[src/rtl/global_buffer_param.sv]
// Default sizing for the global buffer core and the address-field widths derived from it.
package global_buffer_param;

    localparam int TILE_SEL_ADDR_WIDTH = 4;
    localparam int BANKS_PER_TILE      = 2;
    localparam int BANK_SEL_WIDTH      = $clog2(BANKS_PER_TILE);
    localparam int BANK_ADDR_WIDTH     = 17;
    localparam int BANK_DATA_WIDTH     = 64;
    localparam int BANK_STRB_WIDTH     = BANK_DATA_WIDTH / 8;
    localparam int BANK_RD_LATENCY     = 3;
    localparam int GLB_ADDR_WIDTH      = TILE_SEL_ADDR_WIDTH + BANK_SEL_WIDTH + BANK_ADDR_WIDTH;

endpackage

[src/rtl/global_buffer_pkg.sv]
// Packet types exchanged with the processor router and helpers that split a global address.
package global_buffer_pkg;

    import global_buffer_param::*;

    typedef struct packed {
        logic                       wr_en;
        logic [BANK_STRB_WIDTH-1:0] wr_strb;
        logic [GLB_ADDR_WIDTH-1:0]  wr_addr;
        logic [BANK_DATA_WIDTH-1:0] wr_data;
    } wr_packet_t;

    typedef struct packed {
        logic                      rd_en;
        logic [GLB_ADDR_WIDTH-1:0] rd_addr;
    } rdrq_packet_t;

    typedef struct packed {
        logic [BANK_DATA_WIDTH-1:0] rd_data;
        logic                       rd_data_valid;
    } rdrs_packet_t;

    // Address layout, MSB to LSB: [tile | bank | offset].
    function automatic logic [TILE_SEL_ADDR_WIDTH-1:0] addr_tile(input logic [GLB_ADDR_WIDTH-1:0] addr);
        return addr[GLB_ADDR_WIDTH-1 -: TILE_SEL_ADDR_WIDTH];
    endfunction

    function automatic logic [BANK_SEL_WIDTH-1:0] addr_bank(input logic [GLB_ADDR_WIDTH-1:0] addr);
        return addr[BANK_ADDR_WIDTH +: BANK_SEL_WIDTH];
    endfunction

    function automatic logic [BANK_ADDR_WIDTH-1:0] addr_offset(input logic [GLB_ADDR_WIDTH-1:0] addr);
        return addr[BANK_ADDR_WIDTH-1:0];
    endfunction

endpackage

[src/rtl/glb_core_rd_tracker.sv]
// Follows issued bank reads through the bank latency and registers the returning word
// as a one-cycle-valid response packet.
module glb_core_rd_tracker
    import global_buffer_param::*;
    import global_buffer_pkg::*;
(
    input  logic                                      clk,
    input  logic                                      reset,
    input  logic                                      rd_issue_valid,
    input  logic [BANK_SEL_WIDTH-1:0]                 rd_issue_bank,
    input  logic [BANKS_PER_TILE*BANK_DATA_WIDTH-1:0] bank_rd_data,
    output rdrs_packet_t                              rdrs_packet
);

    typedef struct packed {
        logic                      valid;
        logic [BANK_SEL_WIDTH-1:0] bank;
    } inflight_t;

    inflight_t    pipe_q [BANK_RD_LATENCY];
    inflight_t    pipe_d [BANK_RD_LATENCY];
    rdrs_packet_t rdrs_q;
    rdrs_packet_t rdrs_d;
    inflight_t    tail_s;

    // Stage 0 is loaded from the cycle the bank sees its read enable, so the tail
    // lines up with the cycle the bank data is valid.
    always_comb begin
        pipe_d[0] = '{valid: rd_issue_valid, bank: rd_issue_bank};
        for (int i = 1; i < BANK_RD_LATENCY; i++) begin
            pipe_d[i] = pipe_q[i-1];
        end
        tail_s = pipe_q[BANK_RD_LATENCY-1];
        rdrs_d = rdrs_q;
        rdrs_d.rd_data_valid = tail_s.valid;
        if (tail_s.valid) begin
            rdrs_d.rd_data = bank_rd_data[tail_s.bank*BANK_DATA_WIDTH +: BANK_DATA_WIDTH];
        end else begin
            rdrs_d.rd_data = rdrs_q.rd_data;
        end
    end

    always_ff @(posedge clk) begin
        if (reset) begin
            for (int i = 0; i < BANK_RD_LATENCY; i++) begin
                pipe_q[i] <= '0;
            end
            rdrs_q <= '0;
        end else begin
            for (int i = 0; i < BANK_RD_LATENCY; i++) begin
                pipe_q[i] <= pipe_d[i];
            end
            rdrs_q <= rdrs_d;
        end
    end

    assign rdrs_packet = rdrs_q;

endmodule

[src/rtl/glb_core_proc_switch.sv]
// Per-tile switch: decodes processor-router write/read packets onto the tile's banks and
// returns read data through the in-flight tracker.
module glb_core_proc_switch
    import global_buffer_param::*;
    import global_buffer_pkg::*;
(
    input  logic                                      clk,
    input  logic                                      reset,
    input  logic [TILE_SEL_ADDR_WIDTH-1:0]            glb_tile_id,
    input  wr_packet_t                                wr_packet_pr2sw,
    input  rdrq_packet_t                              rdrq_packet_pr2sw,
    output rdrs_packet_t                              rdrs_packet_sw2pr,
    output logic [BANKS_PER_TILE-1:0]                 bank_wr_en,
    output logic [BANK_STRB_WIDTH-1:0]                bank_wr_strb,
    output logic [BANK_ADDR_WIDTH-1:0]                bank_wr_addr,
    output logic [BANK_DATA_WIDTH-1:0]                bank_wr_data,
    output logic [BANKS_PER_TILE-1:0]                 bank_rd_en,
    output logic [BANK_ADDR_WIDTH-1:0]                bank_rd_addr,
    input  logic [BANKS_PER_TILE*BANK_DATA_WIDTH-1:0] bank_rd_data,
    output logic                                      err_collision
);

    logic                       wr_acc_s;
    logic                       rd_acc_s;
    logic                       collide_s;
    logic [BANK_SEL_WIDTH-1:0]  wr_bank_s;
    logic [BANK_SEL_WIDTH-1:0]  rd_bank_s;

    logic [BANKS_PER_TILE-1:0]  bank_wr_en_d,   bank_wr_en_q;
    logic [BANK_STRB_WIDTH-1:0] bank_wr_strb_d, bank_wr_strb_q;
    logic [BANK_ADDR_WIDTH-1:0] bank_wr_addr_d, bank_wr_addr_q;
    logic [BANK_DATA_WIDTH-1:0] bank_wr_data_d, bank_wr_data_q;
    logic [BANKS_PER_TILE-1:0]  bank_rd_en_d,   bank_rd_en_q;
    logic [BANK_ADDR_WIDTH-1:0] bank_rd_addr_d, bank_rd_addr_q;
    logic [BANK_SEL_WIDTH-1:0]  rd_bank_d,      rd_bank_q;
    logic                       err_d,          err_q;

    // Same-bank write/read in one cycle: the single-port bank takes the write, the read is dropped.
    always_comb begin
        wr_bank_s = addr_bank(wr_packet_pr2sw.wr_addr);
        rd_bank_s = addr_bank(rdrq_packet_pr2sw.rd_addr);
        wr_acc_s  = wr_packet_pr2sw.wr_en && (addr_tile(wr_packet_pr2sw.wr_addr) == glb_tile_id);
        rd_acc_s  = rdrq_packet_pr2sw.rd_en && (addr_tile(rdrq_packet_pr2sw.rd_addr) == glb_tile_id);
        collide_s = wr_acc_s && rd_acc_s && (wr_bank_s == rd_bank_s);

        bank_wr_en_d   = '0;
        bank_wr_strb_d = '0;
        bank_wr_addr_d = '0;
        bank_wr_data_d = '0;
        bank_rd_en_d   = '0;
        bank_rd_addr_d = '0;
        rd_bank_d      = '0;
        err_d          = err_q | collide_s;

        if (wr_acc_s) begin
            bank_wr_en_d[wr_bank_s] = 1'b1;
            bank_wr_strb_d          = wr_packet_pr2sw.wr_strb;
            bank_wr_addr_d          = addr_offset(wr_packet_pr2sw.wr_addr);
            bank_wr_data_d          = wr_packet_pr2sw.wr_data;
        end else begin
            bank_wr_en_d = '0;
        end

        if (rd_acc_s && !collide_s) begin
            bank_rd_en_d[rd_bank_s] = 1'b1;
            bank_rd_addr_d          = addr_offset(rdrq_packet_pr2sw.rd_addr);
            rd_bank_d               = rd_bank_s;
        end else begin
            bank_rd_en_d = '0;
        end
    end

    always_ff @(posedge clk) begin
        if (reset) begin
            bank_wr_en_q   <= '0;
            bank_wr_strb_q <= '0;
            bank_wr_addr_q <= '0;
            bank_wr_data_q <= '0;
            bank_rd_en_q   <= '0;
            bank_rd_addr_q <= '0;
            rd_bank_q      <= '0;
            err_q          <= 1'b0;
        end else begin
            bank_wr_en_q   <= bank_wr_en_d;
            bank_wr_strb_q <= bank_wr_strb_d;
            bank_wr_addr_q <= bank_wr_addr_d;
            bank_wr_data_q <= bank_wr_data_d;
            bank_rd_en_q   <= bank_rd_en_d;
            bank_rd_addr_q <= bank_rd_addr_d;
            rd_bank_q      <= rd_bank_d;
            err_q          <= err_d;
        end
    end

    glb_core_rd_tracker u_rd_tracker (
        .clk            (clk),
        .reset          (reset),
        .rd_issue_valid (|bank_rd_en_q),
        .rd_issue_bank  (rd_bank_q),
        .bank_rd_data   (bank_rd_data),
        .rdrs_packet    (rdrs_packet_sw2pr)
    );

    assign bank_wr_en    = bank_wr_en_q;
    assign bank_wr_strb  = bank_wr_strb_q;
    assign bank_wr_addr  = bank_wr_addr_q;
    assign bank_wr_data  = bank_wr_data_q;
    assign bank_rd_en    = bank_rd_en_q;
    assign bank_rd_addr  = bank_rd_addr_q;
    assign err_collision = err_q;

endmodule

[config.mk]
export PLATFORM = asap7
export DESIGN_NAME = glb_core_proc_switch
export DESIGN_NICKNAME = d
export VERILOG_FILES = /design/src/rtl/global_buffer_param.sv /design/src/rtl/global_buffer_pkg.sv /design/src/rtl/glb_core_rd_tracker.sv /design/src/rtl/glb_core_proc_switch.sv
export SDC_FILE = /design/constraint.sdc
export NUM_CORES = 1
export LEC_CHECK = 0
export ABC_AREA = 1
export BUFFER_PORTS_ARGS = -buffer_cell BUFx2_ASAP7_75t_R
export CAP_MARGIN = 5
export CORE_MARGIN = 3
export CORE_UTILIZATION = 43
export CORNER = WC
export CTS_BUF_LIST = BUFx8_ASAP7_75t_R
export CTS_CLUSTER_SIZE = 20
export DETAILED_ROUTE_END_ITERATION = 10
export PLACE_DENSITY_LB_ADDON = 0.3
export SYNTH_ARGS = -nofsm -noshare
export SYNTH_HDL_FRONTEND = slang
export SYNTH_SLANG_ARGS = --single-unit
[constraint.sdc]
# times in ps, capacitances in fF
create_clock -name clk -period 290 [get_ports clk]
set_clock_uncertainty 10 [all_clocks]
set_input_delay 29 -clock clk [delete_from_list [all_inputs] [get_ports clk]]
set_output_delay 29 -clock clk [all_outputs]
set_load 2 [all_outputs]
==> results of run 1 <==
## routing by layer
| layer | vias up | routed length, µm | GRT usage |
|---|---|---|---|
| M4 | 335 | 850 | 0.100 |
| M3 | 1084 | 1990 | 0.192 |
| M5 | 4 | 613 | 0.0884 |
| M7 | - | 0 | 0 |
| M6 | 0 | 0 | 0 |
| M2 | 5420 | 1330 | 0.179 |
| M1 | 4070 | - | - |
## cell usage after synthesis (11+ instances only)
library cell    n
INVx1         202
DFFHQNx1      182
AND3x1         89
AND2x2         50
AO21x1         50
AO22x1         49
BUFx2          46
OR2x2          30
AOI211x1       19
AO32x1         15
NOR2x1         14
BUFx3          11
BUFx6f         11
## critical path, cell delays in order, from the launching register on
cell and delay (ps):
DFFHQNx2 106, BUFx12f 46, INVx8 22, BUFx12f 32
OR2x2 30, AO32x1 36
## worst paths after layout
check                           cells past startpoint                       from  slack (ps)                            to
worst max-delay path                                5  u_rd_tracker.pipe_q[0][4]         -18  u_rd_tracker.rdrs_packet[54]
worst min-delay path                                4           bank_rd_data[10]           4  u_rd_tracker.rdrs_packet[11]
worst max register to register                      5  u_rd_tracker.pipe_q[0][4]         -18  u_rd_tracker.rdrs_packet[54]
worst min register to register                      1  u_rd_tracker.pipe_q[0][2]          60     u_rd_tracker.pipe_q[0][4]
## metrics by stage
stage          power, mW  cell area [µm²]
2_1_floorplan      0.662              102
3_3_place_gp       0.717              135
3_5_place_dp       0.718              135
4_1_cts             1.21              165
5_1_grt             1.27              175
6_report            1.24              175
## power breakdown
part / leakage, nW / switching (mW) / internal (mW)
registers: 457 / 0.00122 / 0.588
clock network: 98.5 / 0.277 / 0.200
logic: 1940 / 0.0639 / 0.109
total: 2490 / 0.342 / 0.897
## what timing repair did
item,CTS,global route
endpoints found under the setup margin,49,70
resized for setup,46,12
hold buffers,267,134
pin swaps,7,0
gates cloned,5,0
endpoints found under the hold margin,180,88
setup buffers,2,1
## cells by family after synthesis
group | share of synthesized area
AOI/OAI and AO/OA | 0.159
and+or+nand+nor | 0.168
buffers and inverters | 0.145
xor gates and xnor gates | 0.00814
DFF | 0.520
## area by class of cell
type | instances | area share
repair buffers | 871 | 0.382
flip-flops and latches | 182 | 0.303
multi-input cells | 334 | 0.201
inverters | 203 | 0.0515
clock inverters | 15 | 0.0263
well taps | 112 | 0.0187
clock buffers | 17 | 0.0170
## registers in the layout, indices dropped and copies added (netlist names)
| register | flops |
|---|---|
| bank_wr_strb | 8 |
| bank_rd_addr | 17 |
| u_rd_tracker.pipe_q | 6 |
| bank_wr_en | 2 |
| bank_wr_addr | 17 |
| err_collision | 1 |
| bank_wr_data | 64 |
| u_rd_tracker.rdrs_packet | 65 |
| bank_rd_en | 2 |
==> reports/results.tsv, run 1 <==
metric	value	unit
num-fill-cells	890	
synth_nets	1039	
placed_cells	1293	
final_common_cell	BUFx2	
pre_cts_ws	-14.4	ps
grtUsageTotal	0.111	
yosys-top-cells-area	DFFHQNx1 52%, INVx1 8.7%, AND3x1 7.6%	
die_h	21.4	µm
synth-seq-area-share	0.520	
ys.flop_type	DFFHQNx1	
cts-buffers-inserted	17	
core_area	232	µm²
fmax	3.25	GHz
syn_inst	787	
yosys.area.top_type_share	0.520	
holdWs	4.02	ps
initial_core_util	0.440	
cts_sinks	182	
p_leak	2490	nW
final_util	0.755	
via_per_inst	6.29	
fin_nets	1861	
finalCriticalPeriod	308	ps
hold_viol_final	0	
grt_setup_unrepaired	true	
ys_warn_count	2	
critPathCaptureType	register	
slew_headroom	0.533	
wl_per_cell	2.76	µm
place.gp.congestion	0.570	
multi_input_area	35.2	µm²
synth.cell_area	102	µm²
peakVddDrop	4.76	mV
clk_latency	94	ps
drv_cap	0	
drtAntennaViolNets	0	
final_cell_mix	834 x BUFx2, 201 x INVx1, 181 x DFFHQNx1	
setup.worst_path.class	reg2reg	
dieArea	458	µm²
cp_data_arrival_time	368	ps
grt_start_max_net_pins	47	
htree_levels	4	
tns	-610	ps
synth.avg_cell_area	0.130	µm²
drc_errors	0	
async_flop_share	0	
crit_fanout	16	
layout.cells.non_filler	1734	
grt_pass1_wl	6.10	mm
synth_cell_types	23	
firstDrtPassIters	6	
status	finished, violations left	
power_density	7100	mW/mm²
io_pins	428	
path_clk_slew	34	ps
worstMarginPinSlew	149	ps
n_antenna_cell	0	
seqCellArea	53.1	µm²
rows	56	
drt_iter0_drc	244	
io_buffers	427	
violations	setup timing	
grt_pass1_vias	9838	
area_growth	71.4	%
routed_wl	4.78	mm
hpwlAfterDp	3.09	mm
synth_seq_cells	182	
critPathLaunchType	register	
worstPathRequired	350	ps
setup_slack	-18.0	ps
grt-ovfl-total	0	
clockBufferDepth	2	
finalSetupViolations	66	
min_path_type	in2reg	
cts_tree	done	
dr_total_vias	10900	
min_period_over_period	1.06	
cts-root-buf	BUFx8	
slew_violations	0	
drive_above_1_share	0.610	
synth_top_cell_by_area	DFFHQNx1	
die_w	21.4	µm
Note: power is estimated with default switching activity, not from simulation.
==> run 2: changes to the inputs <==
Settings changed: PLACE_DENSITY_LB_ADDON 0.3 to 0.25.
==> run 2 against run 1 <==
  * The run still ends with setup timing unresolved
  * Routed wire length decreased by 4.2%
  * Final cell count grew 0.17%
  * Sequential cell count unchanged
  * Critical path depth down 1
  * Core utilization shrank 1.3 points
  * Largest power group unchanged
==> reports/results.tsv, run 2 (synthesis results as in run 1) <==
metric	value	unit	change
p_leak	2390	nW	-4.2%
regToRegEndpoint	u_rd_tracker.rdrs_packet[10]		
crit_fanout	28		+12
grt_pass1_vias	9633		-2.1%
holdWs	3.82	ps	-0.197 ps
m4_length	854	µm	+0.47%
clkPwrFrac	0.375		-0.009
drtAntennaViolNets	0		unchanged
drc_errors	0		unchanged
regToRegStartpoint	u_rd_tracker.pipe_q[0][4]		
worstPathRequired	368	ps	+17 ps
rows	56		unchanged
die_h	21.4	µm	unchanged
cp_data_arrival_time	385	ps	+17 ps
cts_sinks	182		unchanged
grt_pass1_wl	5.96	mm	-2.3%
rrSetupSlack	-17	ps	about the same
min_path_type	in2reg		
slew_violations	0		unchanged
swShare	0.268		-0.00764
finalSetupViolations	61		-7.6%
combPwrFrac	0.141		about the same
fmax	3.25	GHz	+0.27%
largest_reg_flops	65		unchanged
pwr-share-seq	0.484		+0.009
violations	setup timing		
clockBufferDepth	2		unchanged
path_clk_slew	31	ps	-3 ps
firstDrtPassIters	4		-2
initial_core_util	0.440		unchanged
n_antenna_cell	0		unchanged
cts-root-buf	BUFx8		
grt_setup_unrepaired	true		
place_area	135	µm²	+0.52%
place.gp.congestion	0.560		-1.7%
p_int	0.891	mW	-0.73%
grt-ovfl-total	0		unchanged
io_buffers	427		unchanged
min_from	wr_packet_pr2sw[81]		
power_density	7090	mW/mm²	about the same
holdPathStages	4		unchanged
drv_cap	0		unchanged
htree_levels	4		unchanged
drt_iter0_drc	190		-22%
fin_nets	1864		+0.16%
hold_viol_final	0		unchanged
io_pins	428		unchanged
wl_m2	1.26	mm	-5.3%
setup_slack	-17.2	ps	+0.825 ps
rr_worst_depth	4		-1
cts-buffers-inserted	17		unchanged
grtUsageTotal	0.109		-0.00244
area_growth	68.5	%	
min_period_over_period	1.06		-0.00285
peakVddDrop	3.72	mV	-22%
routed_wl	4.58	mm	-4.2%
wl_per_cell	2.64	µm	-4.4%
slew_headroom	0.551		+0.0173
wl_m3	1.93	mm	-3.2%
status	finished, violations left		
drive_above_1_share	0.611		+0.000719
stdcell_area	172	µm²	-1.7%
critPathCaptureType	register		
cts_tree	done		
grt_start_max_net_pins	29		-38%
finalCriticalPeriod	307	ps	-0.825 ps
setup.worst_path.class	reg2reg		
p_switching	0.327	mW	-4.5%
min_delay_worst_endpoint	bank_rd_en[1]		
via_per_inst	6.16		-2.1%
critPathLaunchType	register		
dr_total_vias	10700		-1.9%
hpwlAfterDp	3.10	mm	+0.50%
final_common_cell	BUFx2		
clk_latency	94	ps	about the same
final_cell_mix	842 x BUFx2, 201 x INVx1, 181 x DFFHQNx1		
core_area	232	µm²	unchanged
worstMarginPinSlew	144	ps	-5.53 ps
die_w	21.4	µm	unchanged
dieArea	458	µm²	unchanged
run 2: how the worst max path moves through the flow:
stage / from / endpoint / slack [ps] / cells after the start
finish: u_rd_tracker.pipe_q[0][4] / u_rd_tracker.rdrs_packet[10] / -17 / 4
global route: u_rd_tracker.pipe_q[0][4] / u_rd_tracker.rdrs_packet[22] / -22 / 4
CTS: u_rd_tracker.pipe_q[0][4] / u_rd_tracker.rdrs_packet[38] / -13 / 4
detailed placement: glb_tile_id[3] / bank_wr_data[50] / -10 / 7
global placement: glb_tile_id[2] / bank_wr_data[42] / -7 / 7
floorplan: u_rd_tracker.pipe_q[0][4] / u_rd_tracker.rdrs_packet[63] / -6 / 5
run 2: what timing repair did:
action                     CTS  global route
setup endpoints to repair   61            66
setup buffers                0             1
pin swaps                    0             0
hold buffers               267           138
gates resized for setup      3             3
hold endpoints to repair   179            89
run 2: per-stage QoR:
stage	utilization	power [mW]	std cells	setup WS, ps	TNS, ps
2_1_floorplan	-	0.662	787	-5.61	-159
3_3_place_gp	0.583	0.718	1299	-6.52	-319
3_5_place_dp	0.583	0.719	1299	-9.86	-607
4_1_cts	0.698	1.19	1598	-12.8	-523
5_1_grt	0.742	1.25	1737	-22.3	-971
6_report	0.742	1.22	1737	-17.2	-539
run 2: area by class of cell:
class                   count  area [µm²]
well taps                 112        3.27
repair buffers            874        65.4
flip-flops and latches    182        53.1
inverters                 203        8.94
clock inverters            15        4.10
clock buffers              17        2.97
fillers                   941        59.8
multi-input cells         334        34.2
run 2: critical path: stages (launching register included):
cell,delay (ps)
DFFHQNx2,118
BUFx6f,52
AND2x2,42
AO21x1,33
AO22x1,40
run 2: metal layers:
metal	GRT usage	part of all wire	up-vias
M1	-	-	4075
M2	0.181	0.27	5319
M3	0.191	0.42	991
M4	0.0952	0.19	314
M5	0.0765	0.12	2
M6	0.00144	0.0013	0
M7	0	0	-
run 2: power groups by stage:
stage	sequential (mW)	clock, mW	combinational (mW)
4_1_cts	0.591	0.457	0.141
2_1_floorplan	0.613	0	0.0492
6_report	0.590	0.458	0.172
3_5_place_dp	0.613	0	0.105
3_3_place_gp	0.613	0	0.105
5_1_grt	0.590	0.478	0.178
==> run 3: changes to the inputs <==
Settings changed: CORE_ASPECT_RATIO from default to 0.6.
==> run 3 against run 2 <==
  * Power is 3.5% lower
  * Hold slack better by 0.99 ps
  * The flow still finishes with violations (setup timing)
  * Non-clock buffer count is 29 lower
  * Clock power is 9.4% lower
  * Worst setup slack better by 2.4 ps
  * Count of clock-buffer cells in the layout is 1 higher
  * Sequential power hardly changed
  * Sequential share of layout area is 0.59 points higher
==> reports/results.tsv, run 3 (synthesis results as in run 1) <==
metric	value	unit	change
status	finished, violations left		
violations	setup timing		
path_clk_slew	27	ps	-4 ps
total_power	1.18	mW	-3.5%
die_w	25.9	µm	+21%
initial_core_util	0.443		+0.00223
finalCriticalPeriod	305	ps	-2.38 ps
wl_m2	1.20	mm	-4.8%
critPathCaptureType	register		
drtAntennaViolNets	0		unchanged
die_h	17.9	µm	-16%
dr_total_vias	10600		-1.3%
regToRegStartpoint	u_rd_tracker.pipe_q[0][4]		
via_per_inst	6.28		+2.0%
hold_viol_final	0		unchanged
drc_errors	0		unchanged
m3_usage	0.215		+0.0237
grt_setup_unrepaired	true		
gr-usage-m2	0.163		-0.0185
drv_cap	0		unchanged
wl_per_cell	2.72	µm	+3.1%
setup_slack	-14.8	ps	+2.38 ps
crit_fanout	17		-39%
worstMarginPinSlew	150	ps	+6.46 ps
use_m4	0.0753		-0.0199
min_period_over_period	1.05		-0.00822
grt_start_max_net_pins	33		+14%
area_growth	65.3	%	
pre_cts_ws	-15.9	ps	-6.00 ps
grtUsageTotal	0.108		-0.000809
cts_tree	done		
power_density	6970	mW/mm²	-1.6%
worstPathRequired	368	ps	about the same
finalSetupViolations	63		+3.3%
final_cell_mix	808 x BUFx2, 203 x INVx1, 181 x DFFHQNx1		
tns	-508	ps	+30.7 ps
grt-ovfl-total	0		unchanged
cts-buffers-inserted	17		unchanged
clk_latency	93	ps	about the same
drive_above_1_share	0.603		-0.00769
critPathLaunchType	register		
rrSetupSlack	-15	ps	+2 ps
slew_violations	0		unchanged
largest_reg_flops	65		unchanged
setup.worst_path.class	reg2reg		
fin_nets	1835		-1.6%
clockBufferDepth	2		unchanged
min_delay_worst_endpoint	bank_wr_data[3]		
final_common_cell	BUFx2		
rr_worst_depth	5		+1
dieArea	465	µm²	+1.3%
cts-root-buf	BUFx8		
drt_iter0_drc	212		+12%
routed_wl	4.57	mm	-0.15%
fmax	3.28	GHz	+0.78%
cts_sinks	182		unchanged
wl_m3	2.13	mm	+11%
hpwlAfterDp	3.13	mm	+0.84%
grt_pass1_wl	5.99	mm	+0.47%
final_util	0.732		-0.0102
holdPathStages	4		unchanged
busiest_layer	M3		
regToRegEndpoint	u_rd_tracker.rdrs_packet[51]		
core_area	231	µm²	-0.50%
rows	43		-23%
n_antenna_cell	0		unchanged
slew_headroom	0.530		-0.0202
place.gp.congestion	0.576		+2.8%
io_pins	428		unchanged
min_from	wr_packet_pr2sw[3]		
m4_length	653	µm	-24%
p_leak	2400	nW	+0.42%
cp_data_arrival_time	382	ps	-3 ps
min_path_type	in2reg		
htree_levels	4		unchanged
grt_pass1_vias	9622		-0.11%
peakVddDrop	4.81	mV	+29%
io_buffers	427		unchanged
firstDrtPassIters	4		unchanged
run 3: where the power goes:
part           leakage (nW)  switching [mW]  internal (mW)
registers               457         0.00115          0.590
logic                  1860          0.0620          0.107
clock network          78.9           0.231          0.184
run 3: layout make-up:
type / instances / area, µm²
Inverter: 203 / 9.01
Clock buffer: 18 / 3.15
Tap cell: 86 / 2.51
Sequential cell: 182 / 53.1
Fill cell: 969 / 61.9
Timing Repair Buffer: 845 / 64.8
Multi-Input combinational cell: 334 / 34.4
Clock inverter: 14 / 1.85
run 3: routing by layer:
layer | vias to the layer above | share of wire
M7 | - | 0
M6 | 0 | 0
M5 | 2 | 0.13
M4 | 407 | 0.14
M3 | 954 | 0.47
M2 | 5185 | 0.26
M1 | 4018 | -
run 3: critical path, cell delays in order, from the launching register on:
cell	delay (ps)
DFFHQNx2	105
BUFx6f	40
BUFx12f	29
AND2x2	36
AO21x1	34
AO22x1	40
run 3: worst max path at each step:
stage | start | to | slack [ps] | depth (start not counted)
2_1_floorplan | u_rd_tracker.pipe_q[0][4] | u_rd_tracker.rdrs_packet[63] | -6 | 5
3_3_place_gp | glb_tile_id[2] | bank_wr_en[0] | -11 | 7
3_5_place_dp | glb_tile_id[3] | bank_wr_en[0] | -16 | 7
4_1_cts | u_rd_tracker.pipe_q[0][4] | u_rd_tracker.rdrs_packet[2] | -9 | 5
5_1_grt | u_rd_tracker.pipe_q[0][4] | u_rd_tracker.rdrs_packet[46] | -22 | 5
6_report | u_rd_tracker.pipe_q[0][4] | u_rd_tracker.rdrs_packet[51] | -15 | 5
run 3: timing repair:
action | CTS | global route
endpoints found under the hold margin | 181 | 92
cloned | 3 | 0
hold buffers | 263 | 110
setup buffers | 3 | 0
resized for setup | 31 | 7
setup endpoints to repair | 61 | 63
run 3: stage by stage:
step / cell area (µm²) / hold slack (ps) / cells
2_1_floorplan: 102 / 12.0 / 787
3_3_place_gp: 134 / 46.4 / 1271
3_5_place_dp: 134 / 46.9 / 1271
4_1_cts: 160 / -50.8 / 1572
5_1_grt: 169 / -1.33 / 1682
6_report: 169 / 4.82 / 1682
